===== config.mk =====
export PLATFORM = ihp-sg13g2
export DESIGN_NAME = tx_upconverter_flat
export DESIGN_NICKNAME = d
export VERILOG_FILES = /design/src/rtl/tx_upconverter_if.sv /design/src/rtl/tx_upconverter.sv /design/src/flat_wrapper.sv
export SDC_FILE = /design/constraint.sdc
export NUM_CORES = 1
export LEC_CHECK = 0
export ABC_AREA = 1
export BUFFER_PORTS_ARGS = -buffer_cell sg13g2_buf_4
export CAP_MARGIN = 5
export CORE_MARGIN = 35
export CORE_UTILIZATION = 45
export DETAILED_ROUTE_END_ITERATION = 10
export HOLD_SLACK_MARGIN = 0.02
export SLEW_MARGIN = 40
export SYNTH_ARGS = -nofsm -noshare
export SYNTH_HDL_FRONTEND = slang
export SYNTH_SLANG_ARGS = --single-unit

===== constraint.sdc =====
create_clock -name clk -period 7.76 [get_ports clk]
set_input_delay 0.388 -clock clk [delete_from_list [all_inputs] [get_ports clk]]
set_output_delay 0.388 -clock clk [all_outputs]
set_load 0.01 [all_outputs]

===== src/rtl/tx_upconverter_if.sv =====
// Baseband/NCO sample inputs, keying request and RF/status outputs of the transmit upconverter.
interface tx_upconverter_if;
  logic              key;
  logic signed [9:0] I_in;
  logic signed [9:0] Q_in;
  logic signed [9:0] sin_in;
  logic signed [9:0] cos_in;
  logic              RFOut;
  logic              tx_active;
  logic              ramp_done;

  modport master (output key, I_in, Q_in, sin_in, cos_in,
                  input  RFOut, tx_active, ramp_done);
  modport slave  (input  key, I_in, Q_in, sin_in, cos_in,
                  output RFOut, tx_active, ramp_done);
endinterface


===== src/rtl/tx_upconverter.sv =====
// Quadrature upconverter (I*cos - Q*sin), keyed envelope ramp, first-order 1-bit sigma-delta RF drive.
module tx_upconverter #(
  parameter int RAMP_DIV  = 4,
  parameter int GAIN_BITS = 9
) (
  input logic             clk,
  input logic             rst_n,
  tx_upconverter_if.slave bus
);
  localparam logic [1:0] S_IDLE = 2'd0;
  localparam logic [1:0] S_UP   = 2'd1;
  localparam logic [1:0] S_ON   = 2'd2;
  localparam logic [1:0] S_DOWN = 2'd3;
  localparam int CW = (RAMP_DIV > 1) ? $clog2(RAMP_DIV) : 1;
  localparam int PW = 22 + GAIN_BITS;
  localparam logic [GAIN_BITS-1:0] G_MAX = GAIN_BITS'(256);
  localparam logic [GAIN_BITS-1:0] G_ONE = GAIN_BITS'(1);
  localparam logic signed [22:0]   FS    = 23'sd524288;

  logic [1:0]           state_q, state_d;
  logic [CW-1:0]        cnt_q, cnt_d;
  logic [GAIN_BITS-1:0] gain_q, gain_d;
  logic                 tx_active_q, ramp_done_q;
  logic                 wrap;

  assign wrap = (cnt_q == CW'(RAMP_DIV - 1));

  // Ramp-end takes priority over a key change in the same cycle; the key is re-evaluated next state.
  always_comb begin
    state_d = state_q;
    gain_d  = gain_q;
    cnt_d   = wrap ? '0 : cnt_q + 1'b1;
    case (state_q)
      S_IDLE: begin
        cnt_d  = '0;
        gain_d = '0;
        if (bus.key) state_d = S_UP;
      end
      S_UP: begin
        if (wrap && gain_q >= G_MAX - G_ONE) begin
          gain_d  = G_MAX;
          state_d = S_ON;
        end else if (!bus.key) begin
          state_d = S_DOWN;
        end else if (wrap) begin
          gain_d = gain_q + G_ONE;
        end
      end
      S_ON: begin
        cnt_d  = '0;
        gain_d = G_MAX;
        if (!bus.key) state_d = S_DOWN;
      end
      default: begin
        if (gain_q == '0 || (wrap && gain_q == G_ONE)) begin
          gain_d  = '0;
          state_d = S_IDLE;
        end else if (bus.key) begin
          state_d = S_UP;
        end else if (wrap) begin
          gain_d = gain_q - G_ONE;
        end
      end
    endcase
    if (state_d != state_q) cnt_d = '0;
  end

  always_ff @(posedge clk or negedge rst_n) begin
    if (!rst_n) begin
      state_q     <= S_IDLE;
      cnt_q       <= '0;
      gain_q      <= '0;
      tx_active_q <= 1'b0;
      ramp_done_q <= 1'b0;
    end else begin
      state_q     <= state_d;
      cnt_q       <= cnt_d;
      gain_q      <= gain_d;
      tx_active_q <= (state_d != S_IDLE);
      ramp_done_q <= (state_d == S_ON);
    end
  end

  logic signed [19:0] pi_q, pq_q;
  logic signed [20:0] sum_q, x_q, x_d;
  logic signed [PW-1:0] scaled;
  logic signed [22:0] acc_q, acc_d, x_ext;
  logic               rf_q;

  assign scaled = sum_q * $signed({1'b0, gain_q});
  assign x_d    = 21'(scaled >>> 8);
  assign x_ext  = x_q;
  // Feedback subtracts +FS when the bit was 1, adds FS when it was 0.
  assign acc_d  = acc_q + x_ext - (acc_q[22] ? -FS : FS);

  always_ff @(posedge clk or negedge rst_n) begin
    if (!rst_n) begin
      pi_q  <= '0;
      pq_q  <= '0;
      sum_q <= '0;
      x_q   <= '0;
      acc_q <= '0;
      rf_q  <= 1'b0;
    end else begin
      pi_q  <= bus.I_in * bus.cos_in;
      pq_q  <= bus.Q_in * bus.sin_in;
      sum_q <= pi_q - pq_q;
      x_q   <= x_d;
      if (state_q == S_IDLE) begin
        acc_q <= '0;
        rf_q  <= 1'b0;
      end else begin
        acc_q <= acc_d;
        rf_q  <= ~acc_q[22];
      end
    end
  end

  assign bus.RFOut     = rf_q;
  assign bus.tx_active = tx_active_q;
  assign bus.ramp_done = ramp_done_q;
endmodule


===== src/flat_wrapper.sv =====
// flat-port wrapper written by rule: the top's interface ports become plain ports
module tx_upconverter_flat 
#(
  parameter int RAMP_DIV  = 4,
  parameter int GAIN_BITS = 9
)
  (clk, rst_n, bus_key, bus_I_in, bus_Q_in, bus_sin_in, bus_cos_in, bus_RFOut, bus_tx_active, bus_ramp_done);
  tx_upconverter_if bus_i ();
  input logic clk;
  input logic rst_n;
  input wire logic [$bits(bus_i.key)-1:0] bus_key;
  input wire logic [$bits(bus_i.I_in)-1:0] bus_I_in;
  input wire logic [$bits(bus_i.Q_in)-1:0] bus_Q_in;
  input wire logic [$bits(bus_i.sin_in)-1:0] bus_sin_in;
  input wire logic [$bits(bus_i.cos_in)-1:0] bus_cos_in;
  output wire logic [$bits(bus_i.RFOut)-1:0] bus_RFOut;
  output wire logic [$bits(bus_i.tx_active)-1:0] bus_tx_active;
  output wire logic [$bits(bus_i.ramp_done)-1:0] bus_ramp_done;
  assign bus_i.key = bus_key;
  assign bus_i.I_in = bus_I_in;
  assign bus_i.Q_in = bus_Q_in;
  assign bus_i.sin_in = bus_sin_in;
  assign bus_i.cos_in = bus_cos_in;
  assign bus_RFOut = bus_i.RFOut;
  assign bus_tx_active = bus_i.tx_active;
  assign bus_ramp_done = bus_i.ramp_done;
  tx_upconverter #(.RAMP_DIV(RAMP_DIV), .GAIN_BITS(GAIN_BITS)) u_core (.clk(clk), .rst_n(rst_n), .bus(bus_i));
endmodule

---- Yosys cells after proc, flatten, opt, wreduce, memory -nomap -nowiden ----
Cells that the tools add are included.
word-level totals
  register bits ........................... 121
  output and inout port bits .............. 3
  word-level logic and storage cells ...... 58
cells by class
  reductions and logical operators ........ 9
  multipliers ............................. 3
  add/subtract/negate cells ............... 6
  multiplexer cells ....................... 18
  bitwise operators ....................... 1
  equality and inequality tests ........... 9
  $lt $le $gt $ge ......................... 1
operators by type and width
  operator               number
  $mux W9                6
  $mux W23               2
  $mul A10 B10 Y20       2
  $mul A21 B10 Y29       1
  $pmux W9 S3            1
  $add A23 B21 Y23       1
  $sub A23 B23 Y23       1
  $sub A20 B20 Y21       1
  $mux W2                7
  $add A9 B1 Y9 const B  1
  $eq A9 B1 Y1 const B   1
  $ge A9 B8 Y1 const B   1
  $logic_not A9 Y1       1
  $sub A9 B1 Y9 const B  1
  $eq A2 B2 Y1 const B   3
  $pmux W2 S3            1
  $ne A5 B1 Y1 const B   1
  $reduce_bool A5 Y1     1
  $reduce_and A4 Y1      1
  $ne A3 B1 Y1 const B   1
  $ne A3 B2 Y1 const B   1
  $add A2 B1 Y2 const B  1
  $eq A2 B1 Y1 const B   1
  $logic_and A1 B1 Y1    2
  7 further kinds        7

---- Longest topological paths before layout ----
Gate-level depths: netlist of the first run.
  depth after elaboration ................. 7
  gate-level depth with buffers ........... 47

---- Worst setup path after synthesis of the first run ----
OpenSTA, ideal clock, no wires.
  path type ............................... input-to-reg
  from .................................... in bus_sin_in[2]
  to ...................................... reg u_core.pq_q[18]
  stages on the path ...................... 31
  path slack .............................. 4.594 ns
  buffers on the path ..................... 2
  data arrival time ....................... 3.039 ns
  cell sequence ........................... buf_8 nand2_1 xnor2_1 xnor2_1 xnor2_1 xnor2_1 nand2_2 nand2_2 xnor2_1 xor2_1 xnor2_1 xnor2_1 xnor2_1 nor2_1 nor2_1 o21ai_1 nand2_1 nand2_2 a21oi_2 nand2_1 and2_2 o21ai_1 nand2_1 and2_1 buf_2 nand2_2 nand2_2 nand3_1 a21oi_1 o21ai_1 xnor2_1
on the way
  cells in the longest elaborated chain, start to end .. 1
ends and longest elaborated chain
  item                  RTL line               source
  from (decl)           flat_wrapper.sv:14     input wire logic [$bits(bus_i.sin_in)-1:0] bus_sin_in;
  $mul A10 B10 Y20      tx_upconverter.sv:106  pq_q <= bus.Q_in * bus.sin_in;
  to (signal assigned)  tx_upconverter.sv:106
  to (decl)             tx_upconverter.sv:84   logic signed [19:0] pi_q, pq_q;
Every way passes these cells.
A chain may end at the register's enable or synchronous reset.

---- Worst setup path in the final report of the first run ----
  from .................................... reg u_core.gain_q[6]
  to ...................................... reg u_core.x_q[20]
on the way
  cells in the longest elaborated chain, start to end .. 1
ends and longest elaborated chain
  item                         RTL line               source
  from (decl)                  tx_upconverter.sv:22   logic [GAIN_BITS-1:0] gain_q, gain_d;
  from (signal assigned)       tx_upconverter.sv:78   gain_q <= gain_d;
  $mul A21 B10 Y29             tx_upconverter.sv:90   assign scaled = sum_q * $signed({1'b0, gain_q});
  named net u_core.scaled[28]  tx_upconverter.sv:86   logic signed [PW-1:0] scaled;
  to (signal assigned)         tx_upconverter.sv:101  x_q <= '0;
  to (signal assigned)         tx_upconverter.sv:108  x_q <= x_d;
  to (decl)                    tx_upconverter.sv:85   logic signed [20:0] sum_q, x_q, x_d;
The timed path passes the listed nets, and every way through them passes these cells.

==> metrics.txt, run 1 <==
status finished, violations left; failing checks fanout limit; Clock Tree Root buf_16; max-fanout violation count 1; Slew headroom approximately three quarters; H-tree Lvls 5; initial DRC count 649; worst skew pair latency 0.28 ns; largest area contributor in the netlist xnor2_1; initial antenna violation count 0; CP endpoint u_core.x_q[20]; IO buf count 45; die width 357.3 µm; library cells used by synthesis 33; post-synthesis sequential area ratio about 16%; share of layout cells above drive strength 1 4.827%; Starting Density 45.63%; crit path DAT approximately 3.7 ns; fillers slightly above 5000; RSZ-0062 raised after global routing no; largest net degree at the start of global routing 17; Final Hold Vio Count 0; Worst-path clk slew 0.02 ns; class of the most critical setup path register to register; Slew Limit Fails 0; 1st-pass router iterations 4; Ant. Diodes 0; total wire length 59.12 mm; I/O pins 46; Max-cap violations 0; fin crit period between 3 and 4 ns; DP Worst Slack between 4 and 5 ns; chip height 357.3 µm; CTS sink cnt 121; setup TNS 0 ns; most common cell in the netlist nand2_1; Clock Path Buffers 3; Final #Nets 3456; Metal2 Wirelength 31.84 mm; Layout area overhead 6.049%; setup ws final ~4.2 ns; Mapped Area 0.03714 mm²; worst hold path class register to register; Commonest cells post-synth 639 x nand2_1, 440 x xnor2_1, 368 x inv_1, 342 x xor2_1, 328 x nor2_1; f_max about 280 MHz; Vias/cell 5.380; GRT Util Overall 6.030%; prevailing post-synth register cell dfrbpq_1; maximum fanout along the worst path 7; Worst Skew approximately 0.0076 ns; reg2reg setup slack 4.21 ns; Post-Syn Nets around 3400; Die Area 0.1276 mm²; Routed WL per cell 17.30 µm; critical path required time 7.92 ns; Tcrit/Tclk final between 40% and 50%; crit-path most repeated cell nand2_2; core area slightly above 0.08 mm²; Setup crit end kind register; Hold Path Cell Cnt 1; YS warnings 1; vias 18390; post-synth top area share between 10% and 20%; CTS tree done; Post-Synthesis Cells about 3300; Worst Setup SP u_core.gain_q[6]; GP Congestion 0.4796; final setup fails 0; Final Util 48.39%; Num CTS Buffers 49; Routed Antenna Nets 0; WL Metal4 ~1.1 mm; Reg2Reg Depth 35; cts hold-fix bufs 0; TAP cells 0; post-CTS sizing 0; gr ovfl total 0; Synth Register Bits 121; first-pass GRT wire length 99.16 mm; r2r endpoint u_core.x_q[20]; CP max stage delay 0.25 ns; worst-margin pin slew between 0.6 and 0.7 ns; dominant cells by area after synthesis xnor2_1 17%, dfrbpq_1 16%, xor2_1 13%; number of global-route vias before repair 18240; WL Metal3 26.20 mm; Synth Area per Inst 11.20 µm²; CP max stage cell dfrbpq_1; HPWL after detailed placement approximately 50 mm; worst reg2reg startpoint u_core.gain_q[6]; FP Rows 75; Post-CTS Setup Inserts 0; Setup crit start kind register; # DRC 0
per-stage QoR:
step	hold WS [ns]	instances	instance area, µm²
detailed placement	0.2612	3362	37120
floorplan	0.2465	3315	37140
CTS	0.2661	3418	39380
finish	0.2680	3418	39380
global route	0.2824	3418	39380
global placement	0.2636	3362	37120
per-layer routing:
layer | part of all wire, % | GRT usage, % | vias to the layer above
Metal3 | 44 | 10.18 | 182
Metal5 | 0 | 0 | -
Metal1 | - | - | 10490
Metal2 | 54 | 14.25 | 7723
Metal4 | 1.8 | 0.06902 | 0
placed cells by master, fill, tap and decap left out:
master and n:
or2_2 3, nand2_2 55, inv_2 2, a21oi_1 212
buf_4 45, a21o_1 98, o21ai_1 152, a21oi_2 2
or3_1 2, buf_16 49, or2_1 35, and2_1 81
inv_1 375, mux2_1 1, nor2_1 328, nand2_1 639
xnor2_1 440, and2_2 3, dfrbpq_1 121, nor2b_1 105
a22oi_1 30, nor3_1 35, nor2_2 1, nand2b_1 69
buf_1 116, and3_1 2, nand3_1 67, xor2_1 342
nand2b_2 5, nand4_1 2, a221oi_1 1
worst max-delay path: cells and delay by family (launching register included):
kind,cells,cell delay (ns)
xor+xnor,9,1.31
simple gates,23,1.39
flops,1,0.25
buf+inv,2,0.36
compound gates,1,0.11
cells by family (layout without fill, tap and decap cells):
family                 Yosys count  after routing  share of synthesized area [%]
XOR/XNOR                       782            782                          30.57
multiplexers                     1              1                        0.04886
AO/OA/AOI/OAI                  495            495                          13.24
buffers and inverters          484            587                          9.499
flip-flops                     121            121                          15.96
AND/OR/NAND/NOR               1432           1432                          30.68
registers in the layout, summed over array words and instances, names as in the netlist:
register and cells:
u_core.acc_q 23, u_core.bus.RFOut 1, u_core.bus.ramp_done 1, u_core.bus.tx_active 1, u_core.cnt_q 2, u_core.gain_q 9, u_core.pi_q 20, u_core.pq_q 20
u_core.state_q 2, u_core.sum_q 21, u_core.x_q 21
area by class of cell:
class                   count  area (µm²)  share of cell area, %
clock buffers              49        2223                  5.644
clock inverters             7       38.10                0.09675
inverters                 370        2018                  5.123
multi-input cells        2710       27680                  70.29
flip-flops and latches    121        5928                  15.05
repair buffers            161        1495                  3.796
how the worst min path moves through the flow:
stage / startpoint / end
after floorplan: u_core.pq_q[0] / u_core.sum_q[0]
after global placement: u_core.cnt_q[0] / u_core.cnt_q[0]
after detailed placement: u_core.pq_q[0] / u_core.sum_q[0]
after CTS: u_core.pq_q[0] / u_core.sum_q[0]
after global routing: u_core.pq_q[0] / u_core.sum_q[0]
final: u_core.pq_q[0] / u_core.sum_q[0]
Power of run 1 is not shown: default switching activity piles up to over one toggle a cycle in this logic, so the estimate is an artifact.
==> run 2: changes to the inputs <==
ABC_AREA = 0   (was 1)
clock period = 3.6 ns   (was 7.76 ns; I/O delays follow)
==> run 2 against run 1 <==
Effect of this change:
- the flow finishes with violations (fanout limit, setup timing)
- wire length rose by 54%
- fmax fell by 17%
- clock skew shrank 0.0012 ns
- non-clock buffer count rose by 852
- critical path depth rose by 8
==> metrics.txt, run 2 <==
CP max stage delay 0.20 ns (-0.05 ns); share of layout cells above drive strength 1 7.051% (+2.2 points); reg2reg setup slack -0.65 ns (-4.86 ns); Synth Area per Inst 11.19 µm² (-0.12%); CTS tree done; max reg flops 23 (unchanged); Num CTS Buffers 49 (unchanged); Post-Syn Nets 3930 (+17%); initial antenna violation count 0 (unchanged); Synth Register Bits 121 (unchanged); fin area 0.05139 mm² (+30%); core area 0.09509 mm² (+17%); setup TNS -4.363 ns (-4.363 ns); delay-heaviest family, CP buffers and inverters; placed inst area 0.04654 mm² (+25%); r2r endpoint u_core.x_q[5]; CTS sink cnt 121 (unchanged); Max-cap violations 0 (unchanged); post-synth top area share 19.46% (+2.3 points); first-pass GRT wire length 146.4 mm (+48%); 1st-pass router iterations 5 (+1); critical path required time 3.77 ns (-4.15 ns); commonest non-fill, non-tap cell in the layout buf_1; Starting Density 45.74% (+0.10 points); max-fanout violation count 1 (unchanged); class of the most critical setup path register to register; setup ws final -0.6536 ns (-4.865 ns); largest registers u_core.acc_q x23, u_core.sum_q x21, u_core.x_q x21; CP max stage cell dfrbpq_2; HPWL after detailed placement 70.60 mm (+40%); Clock Path Buffers 3 (unchanged); Commonest cells post-synth 636 x nand2_1, 583 x xnor2_1, 403 x o21ai_1, 307 x nor2_1, 289 x buf_1; Final Util 54.04% (+5.6 points); largest area contributor in the netlist xnor2_1; total wire length 91.21 mm (+54%); Slew headroom 86.12% (+13 points); YS warnings 1 (unchanged); largest net degree at the start of global routing 17 (unchanged); worst reg2reg startpoint u_core.gain_q[6]; Final Hold Vio Count 0 (unchanged); crit-path most repeated cell buf_1; Vias/cell 5.771 (+7.3%); Post-Synthesis Cells 3887 (+17%); Die Area 0.1451 mm² (+14%); crit path DAT 4.43 ns (+0.72 ns); status finished, violations left; Mapped Area 0.04349 mm² (+17%); Setup crit start kind register; post-synthesis sequential area ratio 13.63% (-2.3 points); worst hold path class input port to asynchronous set/reset pin; RSZ-0062 raised after global routing yes; Routed Antenna Nets 0 (unchanged); Worst Skew 0.006457 ns (-0.001165 ns); chip height 380.9 µm (+6.6%); Tcrit/Tclk final 118.2% (+72 points); GRT Util Overall 7.939% (+1.9 points); initial DRC count 1303 (+100%); vias 26360 (+43%); Reg with most FFs u_core.acc_q; most common cell in the netlist nand2_1; prevailing post-synth register cell dfrbpq_1; Ant. Diodes 0 (unchanged); number of global-route vias before repair 25180 (+38%); H-tree Lvls 5 (unchanged); GP Congestion 0.4760 (-0.75%); fin crit period 4.254 ns (+0.7050 ns); Setup crit end kind register; TAP cells 0 (unchanged); Placed Cells 4297 (+28%); Routed WL per cell 19.97 µm (+15%); # DRC 0 (unchanged); die width 380.9 µm (+6.6%); most frequent cells in the layout 813 x buf_1, 623 x nand2_1, 583 x xnor2_1; Final #Nets 4605 (+33%); final setup fails 11 (+11); FP Rows 81 (+8.0%); dominant cells by area after synthesis xnor2_1 19%, dfrbpq_1 14%, nand2_1 11%; worst-margin pin slew 0.3480 ns (-0.3135 ns); Crit path buffers/inverters 31 (+29); library cells used by synthesis 35 (+6.1%); failing checks fanout limit, setup timing; Layout Cells excl Fill 4567 (+34%); IO buf count 45 (unchanged); f_max 235.1 MHz (-17%); gr ovfl total 0 (unchanged); maximum fanout along the worst path 8 (+1); I/O pins 46 (unchanged); Reg2Reg Depth 43 (+23%); Worst-path clk slew 0.02 ns (about the same); worst skew pair latency 0.29 ns (about the same); Layout area overhead 18.16%; Slew Limit Fails 0 (unchanged); Clock Tree Root buf_16
run 2: changes by cell type after synthesis, sizes merged, moves of 69 or more:
cell	previous run	this run
o21ai	152	403
a22oi	30	99
xor2	342	179
inv	370	120
buf	114	389
xnor2	440	583
run 2: worst max path at each step:
stage	from	to	slack, ns	cells after the start
4_1_cts	u_core.gain_q[3]	u_core.x_q[20]	-0.35	30
3_3_place_gp	u_core.gain_q[8]	u_core.x_q[20]	-0.51	26
6_report	u_core.gain_q[6]	u_core.x_q[5]	-0.65	43
2_1_floorplan	u_core.gain_q[5]	u_core.x_q[20]	-0.16	29
5_1_grt	u_core.gain_q[6]	u_core.x_q[20]	-0.88	30
3_5_place_dp	u_core.gain_q[1]	u_core.x_q[20]	-0.57	29
run 2: area by class of cell:
| class | instances | area, µm² |
|---|---|---|
| clock buffers | 49 | 2223 |
| clock inverters | 7 | 38.10 |
| fillers | 5697 | 43700 |
| inverters | 120 | 656.8 |
| multi-input cells | 3257 | 33530 |
| flip-flops and latches | 121 | 5955 |
| repair buffers | 1013 | 8985 |
run 2: per-stage QoR:
stage | setup WS, ns | hold WS, ns
after detailed placement | -0.5665 | 0.2750
after global placement | -0.5129 | 0.2766
after global routing | -0.8759 | 0.1242
after floorplan | -0.1583 | 0.2488
after CTS | -0.3546 | 0.09739
final | -0.6536 | 0.1322
run 2: cell families after synthesis:
kind of cell	after synthesis	share of synthesized area, %
AOI/OAI and AO/OA	890	20.39
muxes	15	0.6258
buffers and inverters	509	9.821
and+or+nand+nor	1590	30.10
xor gates and xnor gates	762	25.43
DFF	121	13.63
run 2: routing by layer:
layer,up-vias,global-route usage (%),routed length (µm)
Metal4,4,0.3928,4841
Metal3,711,11.97,36650
Metal1,14180,-,-
Metal2,11460,20.23,49690
Metal5,-,0,32
run 2: what timing repair did:
item / in CTS / in global routing
endpoints found under the setup margin: 10 / 28
pin swaps: 87 / 124
gates resized for setup: 96 / 65
hold buffers: 0 / 0
cloned: 0 / 0
setup buffers: 178 / 92
endpoints found under the hold margin: 0 / 0
Power of run 2 is left out for the same reason.
==> run 3: changes to the inputs <==
GPL_TIMING_DRIVEN = 0   (was unset)
==> run 3 against run 2 <==
Effect of this change:
- the flow still finishes with violations (fanout limit, setup timing)
- non-clock buffer count decreased by 77
- hold slack better by 0.056 ns
- first-iteration DRC count increased by 8.6%
- critical path type unchanged
==> metrics.txt, run 3 (synthesis results as in run 2) <==
core area 0.09509 mm² (unchanged); Die Area 0.1451 mm² (unchanged); Reg2Reg Depth 43 (unchanged); f_max 225.8 MHz (-4.0%); Layout area overhead 17.90%; Placed Cells 4079 (-5.1%); worst skew pair latency 0.29 ns (about the same); Starting Density 45.74% (unchanged); crit-path most repeated cell buf_1; status finished, violations left; Metal2 Wirelength 50.70 mm (+2.0%); most frequent cells in the layout 687 x buf_1, 611 x nand2_1, 583 x xnor2_1; largest registers u_core.acc_q x23, u_core.sum_q x21, u_core.x_q x21; Clock Path Buffers 3 (unchanged); Max-cap violations 0 (unchanged); share of layout cells above drive strength 1 8.864% (+1.8 points); setup ws final -0.8289 ns (-0.1753 ns); Final Hold Vio Count 0 (unchanged); # DRC 0 (unchanged); initial DRC count 1415 (+8.6%); Setup crit start kind register; Reg with most FFs u_core.acc_q; Slew headroom 86.57% (+0.44 points); Routed Antenna Nets 0 (unchanged); initial antenna violation count 0 (unchanged); RSZ-0062 raised after global routing yes; gr ovfl total 0 (unchanged); fillers 5710 (+0.23%); CP max stage delay 0.25 ns (+0.05 ns); Routed WL per cell 21.64 µm (+8.3%); GRT Util Overall 8.404% (+0.47 points); largest net degree at the start of global routing 17 (unchanged); Tcrit/Tclk final 123.0% (+4.9 points); maximum fanout along the worst path 8 (unchanged); class of the most critical setup path register to register; FP Rows 81 (unchanged); HPWL after detailed placement 73.99 mm (+4.8%); Layout Cells excl Fill 4490 (-1.7%); WL Metal3 39.34 mm (+7.3%); final setup fails 12 (+1); fin area 0.05127 mm² (-0.22%); first-pass GRT wire length 152.6 mm (+4.2%); Setup crit end kind register; Num CTS Buffers 49 (unchanged); GP Congestion 0.4755 (-0.11%); max reg flops 23 (unchanged); I/O pins 46 (unchanged); cts hold-fix bufs 0 (unchanged); Slew Limit Fails 0 (unchanged); fin crit period 4.429 ns (+0.1753 ns); H-tree Lvls 5 (unchanged); CP max stage cell xor2_1; critical path required time 3.76 ns (about the same); CTS tree done; chip height 380.9 µm (unchanged); Vias/cell 5.979 (+3.6%); Worst Skew 0.009943 ns (+0.003486 ns); IO buf count 7 (-84%); crit path DAT 4.59 ns (+0.16 ns); Hold Path Cell Cnt 5; WL Metal4 6.933 mm (+43%); die width 380.9 µm (unchanged); total wire length 97.16 mm (+6.5%); worst hold path class input port to register; failing checks fanout limit, setup timing; vias 26850 (+1.8%); Clock Tree Root buf_16; 1st-pass router iterations 4 (-1); TAP cells 0 (unchanged); max-fanout violation count 1 (unchanged); CTS sink cnt 121 (unchanged); worst-margin pin slew 0.3368 ns (-0.01115 ns); Ant. Diodes 0 (unchanged); Worst-path clk slew 0.02 ns (about the same); Final #Nets 4528 (-1.7%); placed inst area 0.04495 mm² (-3.4%); number of global-route vias before repair 25160 (-0.068%); commonest non-fill, non-tap cell in the layout buf_1
[run 3: final timing paths]
| path | from | endpoint | slack, ns |
|---|---|---|---|
| min | bus_key | u_core.cnt_q[0] | 0.19 |
| max in group asynchronous | rst_n | u_core.pi_q[15] | 1.93 |
| max reg2reg | u_core.gain_q[4] | u_core.x_q[20] | -0.83 |
| min in group asynchronous | rst_n | u_core.x_q[9] | 0.43 |
| max | u_core.gain_q[4] | u_core.x_q[20] | -0.83 |
| min reg2reg | u_core.cnt_q[0] | u_core.cnt_q[0] | 0.28 |
[run 3: what timing repair did]
item                                    in CTS  in global routing
resized for setup                          183                107
endpoints found under the hold margin        0                  0
pin swaps                                  137                153
endpoints found under the setup margin      35                 30
setup buffers                              295                 95
[run 3: area by class of cell]
type | instances | area (µm²) | share of cell area, %
Sequential cell | 121 | 5935 | 11.57
Timing Repair Buffer | 555 | 4946 | 9.646
Buffer | 381 | 3739 | 7.293
Clock inverter | 7 | 38.10 | 0.07431
Inverter | 120 | 660.4 | 1.288
Multi-Input combinational cell | 3257 | 33730 | 65.79
Clock buffer | 49 | 2223 | 4.335
[run 3: worst max-delay path: cells and delay by family, from the launching register on]
kind / cells / cell delay (ns)
flip-flops: 1 / 0.18
AO/OA/AOI/OAI: 13 / 1.25
buffers and inverters: 23 / 1.77
AND/OR/NAND/NOR: 4 / 0.47
XOR/XNOR: 3 / 0.56
[run 3: metrics by stage]
step	setup WS [ns]	TNS, ns	hold WS [ns]	utilization, %
after global routing	-1.111	-10.66	0.1994	53.92
after floorplan	-0.1583	-0.2826	0.2488	-
after global placement	-0.9599	-7.993	0.2656	45.86
final	-0.8289	-7.222	0.1882	53.92
after CTS	-0.5675	-4.119	0.1660	52.81
after detailed placement	-1.719	-24.02	0.2771	47.27
[run 3: metal layers]
metal	vias to the layer above	global-route usage, %	share of wire, %
Metal5	-	0.04940	0.19
Metal4	11	0.6758	7.1
Metal3	1008	12.61	40
Metal2	11820	21.16	52
Metal1	14000	-	-
Power of run 3 is left out for the same reason.
